<file path="src/rtl/bin_frame_scheduler.sv">
// bin_frame_scheduler
//   Takes 16 spectral bins from mic_translator and sends them to the column driver one column at
//   a time. Each new bin set lands in a pending bank. The pending bank is copied to the active
//   bank only at a frame boundary, so a displayed frame is never a mix of two bin sets. A
//   per-column peak-hold value, with programmable decay, travels alongside each level.
//
// Parameters
//   W          bin / level width
//   DECAY_DIV  number of loaded frames per 1-LSB peak decay (>= 1)
//
// Ports
//   clk        system clock
//   reset      synchronous, active-low reset
//   new_t      one-cycle strobe; t0..t15 are valid in the same cycle
//   t0..t15    unsigned bin magnitudes
//   col_valid  column transfer offered
//   col_ready  driver accepts the column
//   col_idx    column number 0..15
//   col_level  active-bank level for col_idx
//   col_peak   peak-hold value for col_idx
//   frame_done one-cycle pulse after column 15 is accepted
//   overrun    sticky; a pending frame was overwritten before it was loaded
module bin_frame_scheduler #(
    parameter int unsigned W         = 10,
    parameter int unsigned DECAY_DIV = 8
) (
    input  logic         clk,
    input  logic         reset,
    input  logic         new_t,
    input  logic [W-1:0] t0,
    input  logic [W-1:0] t1,
    input  logic [W-1:0] t2,
    input  logic [W-1:0] t3,
    input  logic [W-1:0] t4,
    input  logic [W-1:0] t5,
    input  logic [W-1:0] t6,
    input  logic [W-1:0] t7,
    input  logic [W-1:0] t8,
    input  logic [W-1:0] t9,
    input  logic [W-1:0] t10,
    input  logic [W-1:0] t11,
    input  logic [W-1:0] t12,
    input  logic [W-1:0] t13,
    input  logic [W-1:0] t14,
    input  logic [W-1:0] t15,
    output logic         col_valid,
    input  logic         col_ready,
    output logic [3:0]   col_idx,
    output logic [W-1:0] col_level,
    output logic [W-1:0] col_peak,
    output logic         frame_done,
    output logic         overrun
);

    // Keep the frame counter at least one bit wide so that DECAY_DIV = 1 still elaborates.
    localparam int unsigned FcW = (DECAY_DIV > 1) ? $clog2(DECAY_DIV) : 1;
    localparam logic [FcW-1:0] FcLast = FcW'(DECAY_DIV - 1);

    typedef enum logic [1:0] {StIdle, StLoad, StScan, StWrap} state_e;

    state_e         state_q, state_d;
    logic [W-1:0]   pend_bank_q [16];
    logic [W-1:0]   act_bank_q  [16];
    logic [W-1:0]   peak_bank_q [16];
    logic [W-1:0]   peak_next   [16];
    logic [W-1:0]   t_in        [16];
    logic           pend_q;
    logic           overrun_q;
    logic [FcW-1:0] fc_q;
    logic [3:0]     idx_q;
    logic           decay_now;

    assign t_in[0]  = t0;
    assign t_in[1]  = t1;
    assign t_in[2]  = t2;
    assign t_in[3]  = t3;
    assign t_in[4]  = t4;
    assign t_in[5]  = t5;
    assign t_in[6]  = t6;
    assign t_in[7]  = t7;
    assign t_in[8]  = t8;
    assign t_in[9]  = t9;
    assign t_in[10] = t10;
    assign t_in[11] = t11;
    assign t_in[12] = t12;
    assign t_in[13] = t13;
    assign t_in[14] = t14;
    assign t_in[15] = t15;

    assign decay_now = (fc_q == FcLast);

    // Peak candidate: the (possibly decayed) held peak against the incoming level.
    always_comb begin
        for (int i = 0; i < 16; i++) begin
            logic [W-1:0] held;
            held = peak_bank_q[i];
            if (decay_now && (held != '0)) begin
                held = held - 1'b1;
            end
            peak_next[i] = (pend_bank_q[i] > held) ? pend_bank_q[i] : held;
        end
    end

    always_comb begin
        state_d = state_q;
        unique case (state_q)
            StIdle: if (pend_q) state_d = StLoad;
            StLoad: state_d = StScan;
            StScan: if (col_ready && (idx_q == 4'd15)) state_d = StWrap;
            // Going straight back to LOAD gives the 18-cycle back-to-back frame period.
            StWrap: state_d = pend_q ? StLoad : StIdle;
            default: state_d = StIdle;
        endcase
    end

    always_ff @(posedge clk) begin
        if (!reset) begin
            state_q   <= StIdle;
            pend_q    <= 1'b0;
            overrun_q <= 1'b0;
            fc_q      <= '0;
            idx_q     <= '0;
            for (int i = 0; i < 16; i++) begin
                pend_bank_q[i] <= '0;
                act_bank_q[i]  <= '0;
                peak_bank_q[i] <= '0;
            end
        end else begin
            state_q <= state_d;

            // A strobe during LOAD keeps pend set; the loaded set was not lost, so no overrun.
            if (new_t) begin
                pend_bank_q <= t_in;
                pend_q      <= 1'b1;
                if (pend_q && (state_q != StLoad)) begin
                    overrun_q <= 1'b1;
                end
            end else if (state_q == StLoad) begin
                pend_q <= 1'b0;
            end

            if (state_q == StLoad) begin
                act_bank_q  <= pend_bank_q;
                peak_bank_q <= peak_next;
                fc_q        <= decay_now ? '0 : fc_q + 1'b1;
                idx_q       <= '0;
            end else if ((state_q == StScan) && col_ready && (idx_q != 4'd15)) begin
                idx_q <= idx_q + 4'd1;
            end
        end
    end

    // Outputs decode from registers only; col_ready and new_t never reach them combinationally.
    assign col_valid  = (state_q == StScan);
    assign frame_done = (state_q == StWrap);
    assign col_idx    = idx_q;
    assign col_level  = act_bank_q[idx_q];
    assign col_peak   = peak_bank_q[idx_q];
    assign overrun    = overrun_q;

endmodule

</file>
<file path="config.mk">
export PLATFORM = ihp-sg13g2
export DESIGN_NAME = bin_frame_scheduler
export DESIGN_NICKNAME = d
export VERILOG_FILES = /design/src/rtl/bin_frame_scheduler.sv
export SDC_FILE = /design/constraint.sdc
export NUM_CORES = 1
export LEC_CHECK = 0
export BUFFER_PORTS_ARGS = -buffer_cell sg13g2_buf_2
export CAP_MARGIN = 20
export CORE_ASPECT_RATIO = 1.5
export CORE_MARGIN = 24
export CORE_UTILIZATION = 36
export DETAILED_ROUTE_END_ITERATION = 10
export PLACE_DENSITY = 0.62
export SLEW_MARGIN = 20
export SYNTH_ARGS = -nofsm -noshare
export SYNTH_HDL_FRONTEND = slang
export SYNTH_SLANG_ARGS = --single-unit
</file>
<file path="constraint.sdc">
create_clock -name clk -period 2.3 [get_ports clk]
set_clock_uncertainty 0.2 [all_clocks]
set_input_delay 0.46 -clock clk [delete_from_list [all_inputs] [get_ports clk]]
set_output_delay 0.46 -clock clk [all_outputs]
set_load 0.03 [all_outputs]
</file>
# --- Yosys cells after proc, flatten, opt, wreduce, memory -nomap -nowiden ---
# Index checks and enable logic that the tools add are counted.
op_classes:
  n_addsub: 18
  order_cmp: 17
  n_eq_ne: 9
  n_mux: 45
  n_bitwise: 2
  n_reduce_logical: 41
ops:
  columns: ["op", "n"]
  rows:
  - ["10-bit two-way mux", 36]
  - ["10-bit greater-than comparator", 16]
  - ["10-bit nonzero test", 16]
  - ["10-bit by 1-bit subtractor with 10-bit output (second input constant)", 16]
  - ["10-bit binary-select mux with 4-bit select", 2]
  - ["1-bit logical AND", 20]
  - ["2-bit case mux with 4 select lines", 1]
  - ["5-bit greater-or-equal comparator (second input constant)", 1]
  - ["4-bit NOT with 5-bit output", 1]
  - ["4-bit by 1-bit adder with 4-bit output (second input constant)", 1]
  - ["2-bit equality test (second input constant)", 2]
  - ["4-bit equality test (second input constant)", 1]
  - ["2-bit two-way mux", 2]
  - ["2-bit by 1-bit != test with 1-bit output (second input constant)", 2]
  - ["4-bit != test (second input constant)", 1]
  - ["2-bit AND reduction", 2]
  - ["3-bit by 1-bit adder with 3-bit output (second input constant)", 1]
  - ["3-bit equality test (second input constant)", 1]
  - ["1-bit two-way mux", 3]
  - ["3-bit two-way mux", 1]
  - ["2-bit by 1-bit equality test with 1-bit output (second input constant)", 1]
  - ["2-bit zero test", 1]
  - ["2-bit != test (second input constant)", 1]
  - ["2-bit nonzero test", 1]
  - ["other kinds (2)", 2]
totals:
  reg_bits: 491
  in_bits: 164
  output_inout_bits: 27

# --- Logic depth before layout (Yosys ltp) ---
# Gate-level depths: netlist (run 1).
depth:
  depth_word: 5
  ltp_mapped: 21

# --- Least setup slack after synthesis (run 1) ---
# No wires, ideal clock.
synth_timing:
  kind: "register to register"
  startpoint: "register peak_bank_q[114] (netlist name)"
  endpoint: "register peak_bank_q[113] (netlist name)"
  t_arrival_ps: 2150
  required_ps: 1976
  setup_slack_ps: -174
  path_stages_with_launch: 18
  n_path_buf: 5
  period_less_slack_ps: 2474
  cell_sequence: "dfrbpq_1 > buf_4 > or4_1 > buf_2 > or4_1 > buf_2 > and4_1 > buf_4 > a21o_1 > a22oi_1 > nor3_1 > nor4_2 > a22oi_1 > nor4_2 > buf_8 > mux2_1 > a22oi_1 > nor2_1"
synth_between:
  elab_chain_cells: 5
  elab_cells_between_ends: 6
  cone_classes: "add/sub: 1; order compare: 1; mux: 2; reduce/logical: 2"
synth_lines:
  columns: ["item", "line", "source"]
  rows:
  - ["start, declared", "64", "logic [W-1:0] peak_bank_q [16];"]
  - ["start signal, assigned", "144", "peak_bank_q <= peak_next;"]
  - ["branches (longest 2 deep; another with 10-bit by 1-bit subtractor with 10-bit output)", null, null]
  - ["10-bit two-way mux *", "97", "if (decay_now && (held != '0)) begin"]
  - ["10-bit greater-than comparator", "100", "peak_next[i] = (pend_bank_q[i] > held) ? pend_bank_q[i] : held;"]
  - ["10-bit two-way mux *", "100", null]
# Every way passes the cells marked *.
# A chain may end at the register's enable or synchronous reset.

# --- Worst setup path in the final report (run 1) ---
layout_timing:
  startpoint: "register fc_q[2]"
  endpoint: "register peak_bank_q[64] (netlist name)"
layout_between:
  elab_chain_cells: 5
layout_lines:
  columns: ["item", "line", "source"]
  rows:
  - ["start, declared", "69", "logic [FcW-1:0] fc_q;"]
  - ["start signal, assigned", "145", "fc_q <= decay_now ? '0 : fc_q + 1'b1;"]
  - ["3-bit equality test *", "90", "assign decay_now = (fc_q == FcLast);"]
  - ["1-bit logical AND *", "97", null]
  - ["10-bit two-way mux *", "97", null]
  - ["10-bit greater-than comparator", "100", null]
  - ["10-bit two-way mux *", "100", null]
# Mark *: on every way between the ends. The rest lies on a longest branch, timed or not.

==> reports/metrics.cfg, run 1 <==
[yosys]
synth-seq-cells = 491
synth_ff_type = dfrbpq_1
synth_area_leader_cell = dfrbpq_1
synth_top_area_frac = 0.391
synthCells = 4186
syn_area_um2 = 61600
yosys-top-cells-area = dfrbpq_1 (39%), a21oi_1 (7.6%), nand2_1 (6.4%)
ys_warn_count = 1
postSynthAreaPerCell_um2 = 14.7
yosysUniqueCellTypes = 40
ys_seq_area_frac = 0.391

[placement]
place_congestion = 0.531
placed_cell_area_um2 = 69100
dp_hpwl_um = 131000
io_buffers = 190

[finish]
drive_above_1_share = 0.123
fin_area_um2 = 77800
final_common_cell = buf_1
insertedDiodeCount = 0
fill_cells = 10274
area_growth_pct = 26.3
layout_common_cells = buf_1 (877), nand2_1 (535), tiehi (491)
layout.nets = 5710

[cts]
cts_buffers = 79
cts.root.buffer_cell = buf_16
cts.sink_count = 491
htreeDepth = 4
clkLatencyLatePin_ns = 0.35
cts.clk_slew.worst_paths_ns = 0.03
cts.path.max_buffers = 3
cts_tree = built

[critical_path]
path_class = reg2reg
crit_family = simple AND/OR/NAND/NOR gates
cpMostUsedCell = nand3_1
slowest_stage = and3_2
critPathLaunchType = flip-flop
path_buf_inv = 4
cp-end-kind = flip-flop
arrival_ns = 2.71
crit_path_max_incr_delay_ns = 0.26
crit_chain = nand3_1 > buf_2 > buf_8 > buf_16 > nor4_2 > and3_2 > buf_8 > nand3_1 > nand3_1 > a221oi_1 > nand2_1 > a21o_1 > nand2_1 > a221oi_1 > and2_2 > mux2_1 > a21o_1
worstPathMaxFanout = 6
cp_data_required_time_ns = 2.31

[power]
vdd_drop_max_mv = 10.5
p_per_area_nw_per_um2 = 295
power.leakage_uw = 6.16

[sta]
hold_viol = 0
worst_slew_pin_slew_ns = 0.417
setup_slack_ns = -0.391
fmax_ghz = 0.372
rsz0062_at_grt = true
min_period_ns = 2.69
drv_slew = 0
maxSlewHeadroom = 0.834
fin_tns_setup_ns = -36.37
finalSetupViolCount = 143
period_share = 1.17
drv_fanout = 1

[status]
failed_checks = max-fanout violations, negative setup slack
outcome = complete, but fails checks

[floorplanning]
n_tap_cell = 0
start_util = 0.363
boundaryPins = 191
die_h_um = 554
die_w_um = 386
dieArea_um2 = 214000
rows = 133
design.core.area_um2 = 170000

[grt]
antenna_found_initial = 0
grt_pass1_wl_um = 237000
grt_use_total = 0.0963
gr-total-overflow = 0
grt_max_degree = 17
grt_pass1_vias = 31423

[route]
vias_per_cell = 6.06
wl_um = 164000
drt-initial-drc-count = 2183
post_drt_wl_per_cell_um = 29.6
drtPass1Iterations = 5
vias = 33599
drcViolationCount = 0
antenna_left = 0

[min_path]
hold_class = in2reg

[flow_run]
max-cap-violations = 0

## registers in the layout (all words and copies together), names as in the netlist
| name | count |
|---|---|
| pend_q | 1 |
| overrun | 1 |
| state_q | 2 |
| act_bank_q | 160 |
| peak_bank_q | 160 |
| pend_bank_q | 160 |
| fc_q | 3 |
| col_idx | 4 |
## kinds of logic (layout without fill, tap and decap cells)
family                 count (synthesis)  after routing  share of synthesized area
AO/OA/AOI/OAI                       1080           1080                      0.173
XOR/XNOR                              71             71                     0.0167
buffers and inverters                751           1622                      0.101
flip-flops                           491            491                      0.391
multiplexers                         217            217                     0.0964
other                                  1            491                   0.000118
AND/OR/NAND/NOR                     1575           1575                      0.222
## layout make-up
class	instances	area, um2	area share
multi-input cells	2943	31800	0.409
flip-flops and latches	491	24100	0.309
repair buffers	1382	13700	0.177
clock buffers	82	3720	0.0478
tie cells	491	3560	0.0458
inverters	158	862	0.0111
## worst register-to-register path, stage by stage, from the launching register on
cell and delay, ns:
dfrbpq_2 0.19, nand3_1 0.12, buf_2 0.11, buf_8 0.09
buf_16 0.09, nor4_2 0.17, and3_2 0.26, buf_8 0.10
nand3_1 0.08, nand3_1 0.06, a221oi_1 0.11, nand2_1 0.08
a21o_1 0.14, nand2_1 0.06, a221oi_1 0.18, and2_2 0.21
mux2_1 0.19, a21o_1 0.12
## synth_stat cells, types with 86 or more instances
cell	n
nor2_1	298
a21oi_1	515
inv_1	158
nand2b_1	232
o21ai_1	271
mux4_1	100
buf_1	433
nand3_1	86
dfrbpq_1	491
a22oi_1	166
nand2_1	546
mux2_1	117
## final timing paths
path / from / endpoint / slack [ns] / cells past startpoint
hold reg to reg: act_bank_q[137] / act_bank_q[137] / 0.10 / 2
setup / recovery: fc_q[2] / peak_bank_q[64] / -0.39 / 17
setup reg to reg: fc_q[2] / peak_bank_q[64] / -0.39 / 17
hold / removal: t2[9] / pend_bank_q[139] / 0.09 / 3
## routing by layer
layer	up-vias	routed length (um)	track usage
Metal5	-	4	0
Metal4	4	11800	0.00738
Metal3	1334	62600	0.133
Metal1	16990	-	-
Metal2	15271	89600	0.257
## report_power, final
group | switching [uW] | internal [uW]
logic | 1390 | 1450
clock network | 2770 | 5180
registers | 227 | 11900
total | 4390 | 18500
## timing repair
item | 4_1_cts | 5_1_grt
setup endpoints to repair | 162 | 164
endpoints found under the hold margin | 55 | 28
resized for setup | 162 | 168
pin swaps | 150 | 114
hold buffers | 55 | 28
setup buffers | 128 | 73
## metrics by stage
step           total power, uW  setup slack, ns  cells   util  hold WS [ns]
2_1_floorplan            13900           -0.163   4676      -        0.0774
3_3_place_gp             14500           -0.322   5201  0.407        0.0878
3_5_place_dp             14500           -0.347   5201  0.407        0.0925
4_1_cts                  22700           -0.303   5461  0.446      0.000761
5_1_grt                  23600           -0.538   5547  0.458      0.000711
6_report                 22900           -0.391   5547  0.458        0.0921
Note: power is estimated with default switching activity, not from simulation.
==> run 2: changes to the inputs <==
Settings changed: ABC_CLOCK_PERIOD_IN_PS set to 2300, CORE_UTILIZATION 36 to 56, PLACE_DENSITY 0.62 to 0.87.
==> run 2 against run 1 <==
Critical path depth grew 1. Sequential share of layout area increased by 0.90 points. Setup slack worse by 0.20 ns. Count of clock-buffer cells in the layout unchanged. Wire length is 17% higher. Utilization is 24 points higher. The flow still finishes with violations (max-fanout violations, negative setup slack). Final cell count down 2.6%. Sequential cell count unchanged. Largest power group unchanged. Register-to-register slack got worse by 0.20 ns. Sequential power about the same. Non-clock buffer count fell by 146.
==> reports/metrics.cfg, run 2 (same netlist as run 1, synthesis figures left out) <==
[status]
outcome = complete, but fails checks  ; unchanged
failed_checks = max-fanout violations, negative setup slack  ; unchanged

[critical_path]
slowest_stage = and3_2  ; unchanged
worstPathMaxFanout = 8  ; was 6
r2r_cells = 18  ; was 17
r2r-end = peak_bank_q[100]  ; was peak_bank_q[64]
crit_chain = and3_2 > buf_8 > nand2_2 > buf_1 > nor3_2 > nor3_1 > o21ai_1 > a221oi_1 > nor3_1 > a221oi_1 > buf_2 > o21ai_1 > nand2_2 > buf_8 > buf_8 > o21ai_1 > nand3_1 > o21ai_1  ; was nand3_1 > buf_2 > buf_8 > buf_16 > nor4_2 > and3_2 > buf_8 > nand3_1 > nand3_1 > a221oi_1 > nand2_1 > a21o_1 > nand2_1 > a221oi_1 > and2_2 > mux2_1 > a21o_1
cp_data_required_time_ns = 2.29  ; was 2.31 ns
arrival_ns = 2.88  ; was 2.71 ns
r2r-start = fc_q[2]  ; unchanged
cpMostUsedCell = o21ai_1  ; was nand3_1
critPathLaunchType = flip-flop  ; unchanged
crit_path_max_incr_delay_ns = 0.22  ; was 0.26 ns
startpoint = fc_q[2]  ; unchanged
ff2ff_setup_slack_ns = -0.59  ; was -0.39 ns
endpoint = peak_bank_q[100]  ; was peak_bank_q[64]
path_class = reg2reg  ; unchanged
cp-end-kind = flip-flop  ; unchanged

[sta]
finalSetupViolCount = 143  ; unchanged
drv_fanout = 1  ; unchanged
min_period_ns = 2.89  ; was 2.69 ns
setup_slack_ns = -0.594  ; was -0.391 ns
worst_slew_pin_slew_ns = 0.785  ; was 0.417 ns
fmax_ghz = 0.346  ; was 0.372 GHz
maxSlewHeadroom = 0.687  ; was 0.834
rsz0062_at_grt = true  ; unchanged
hold_viol = 0  ; unchanged
drv_slew = 0  ; unchanged
period_share = 1.26  ; was 1.17
whs_ns = 0.0959  ; was 0.0921 ns

[floorplanning]
rows = 106  ; was 133
n_tap_cell = 0  ; unchanged
dieArea_um2 = 145000  ; was 214000 um2
die_h_um = 454  ; was 554 um
start_util = 0.569  ; was 0.363
boundaryPins = 191  ; unchanged
design.core.area_um2 = 108000  ; was 170000 um2
die_w_um = 319  ; was 386 um

[placement]
dp_cells = 5112  ; was 5201
io_buffers = 190  ; unchanged
place_congestion = 0.562  ; was 0.531
place_ws_ns = -0.316  ; was -0.347 ns
placed_cell_area_um2 = 68300  ; was 69100 um2
dp_hpwl_um = 122000  ; was 131000 um

[route]
wl_metal2_um = 83800  ; was 89600 um
wl_um = 191000  ; was 164000 um
drtPass1Iterations = 5  ; unchanged
drt-initial-drc-count = 4593  ; was 2183
drcViolationCount = 0  ; unchanged
route.metal4.wl_um = 40900  ; was 11800 um
dr_wl_metal3_um = 65200  ; was 62600 um
antenna_left = 0  ; unchanged
vias = 38903  ; was 33599
vias_per_cell = 7.20  ; was 6.06
post_drt_wl_per_cell_um = 35.4  ; was 29.6 um

[min_path]
hold_class = reg2reg  ; was in2reg

[cts]
clkLatencyLatePin_ns = 0.33  ; was 0.35 ns
cts.clk_slew.worst_paths_ns = 0.03  ; about the same
htreeDepth = 4  ; unchanged
cts.root.buffer_cell = buf_16  ; unchanged
cts_tree = built  ; unchanged
cts.path.max_buffers = 3  ; unchanged
cts.sink_count = 491  ; unchanged
cts_buffers = 79  ; unchanged
cts-hold-fix-buffers = 0  ; was 55

[flow_run]
max-cap-violations = 0  ; unchanged

[finish]
area_growth_pct = 22.8  ; was 26.3%
drive_above_1_share = 0.122  ; was 0.123
insertedDiodeCount = 0  ; unchanged
final_common_cell = buf_1  ; unchanged
largestRegisters = act_bank_q (160), peak_bank_q (160), pend_bank_q (160)  ; unchanged
fin_area_um2 = 75600  ; was 77800 um2
fin_cells = 5401  ; was 5547
layout_common_cells = buf_1 (848), nand2_1 (532), tiehi (491)  ; was buf_1 (877), nand2_1 (535), tiehi (491)
layout.nets = 5564  ; was 5710

[grt]
grt_pass1_wl_um = 260000  ; was 237000 um
grt_pass1_vias = 34149  ; was 31423
grt_max_degree = 17  ; unchanged
grt_use_total = 0.153  ; was 0.0963
gr-total-overflow = 0  ; unchanged
antenna_found_initial = 0  ; unchanged

[power]
power.leakage_uw = 2.63  ; was 6.16 uW
vdd_drop_max_mv = 15.5  ; was 10.5 mV
p_per_area_nw_per_um2 = 304  ; was 295 nW/um2
finalPower_uw = 23000  ; was 22900 uW

[run 2: cell types whose count changed in the layout (fill, tap and decap cells not counted), moves of 5 or more]
cell           delta
dlygate4sd3_1    -83
nor2_1            -5
nor2_2            +5
buf_4             -8
buf_8            -25
buf_1            -29
[run 2: power breakdown]
| group | internal [uW] | switching [uW] | total [uW] |
|---|---|---|---|
| Clock | 5180 | 2890 | 8070 |
| Combinational | 1280 | 1530 | 2810 |
| Sequential | 11900 | 242 | 12100 |
[run 2: critical path: cells and delay by family, from the launching register on]
kind                   cells  cell delay (ns)
AOI/OAI and AO/OA          6             0.82
buffers and inverters      5             0.54
DFF                        1             0.20
and+or+nand+nor            7             0.98
[run 2: routing by layer]
metal   track usage  vias up  part of all wire
Metal5      0.00242        -            0.0080
Metal4       0.0544      202              0.21
Metal1            -    16670                 -
Metal2        0.394    17689              0.44
Metal3        0.188     4342              0.34
[run 2: repair_timing]
action,CTS,global route
endpoints found under the setup margin,163,162
pin swaps,165,134
gates resized for setup,175,139
setup buffers,152,69
[run 2: final cells by class]
class,count,area [um2]
fillers,4497,32700
multi-input cells,2943,31900
flip-flops and latches,491,24100
repair buffers,1236,11500
clock buffers,82,3720
tie cells,491,3560
inverters,158,862
[run 2: how the worst min path moves through the flow]
stage	from	endpoint	slack, ns	depth (start not counted)
after global routing	t13[4]	pend_bank_q[24]	0.003	3
after CTS	t12[5]	pend_bank_q[35]	0.04	3
after floorplan	act_bank_q[100]	act_bank_q[100]	0.08	2
final	overrun	overrun	0.1	2
after detailed placement	overrun	overrun	0.08	2
after global placement	overrun	overrun	0.08	2
[run 2: stage by stage]
stage | setup TNS [ns] | utilization
2_1_floorplan | -2.50 | -
3_3_place_gp | -18.20 | 0.630
3_5_place_dp | -27.68 | 0.630
4_1_cts | -16.44 | 0.687
5_1_grt | -67.83 | 0.698
6_report | -55.65 | 0.698
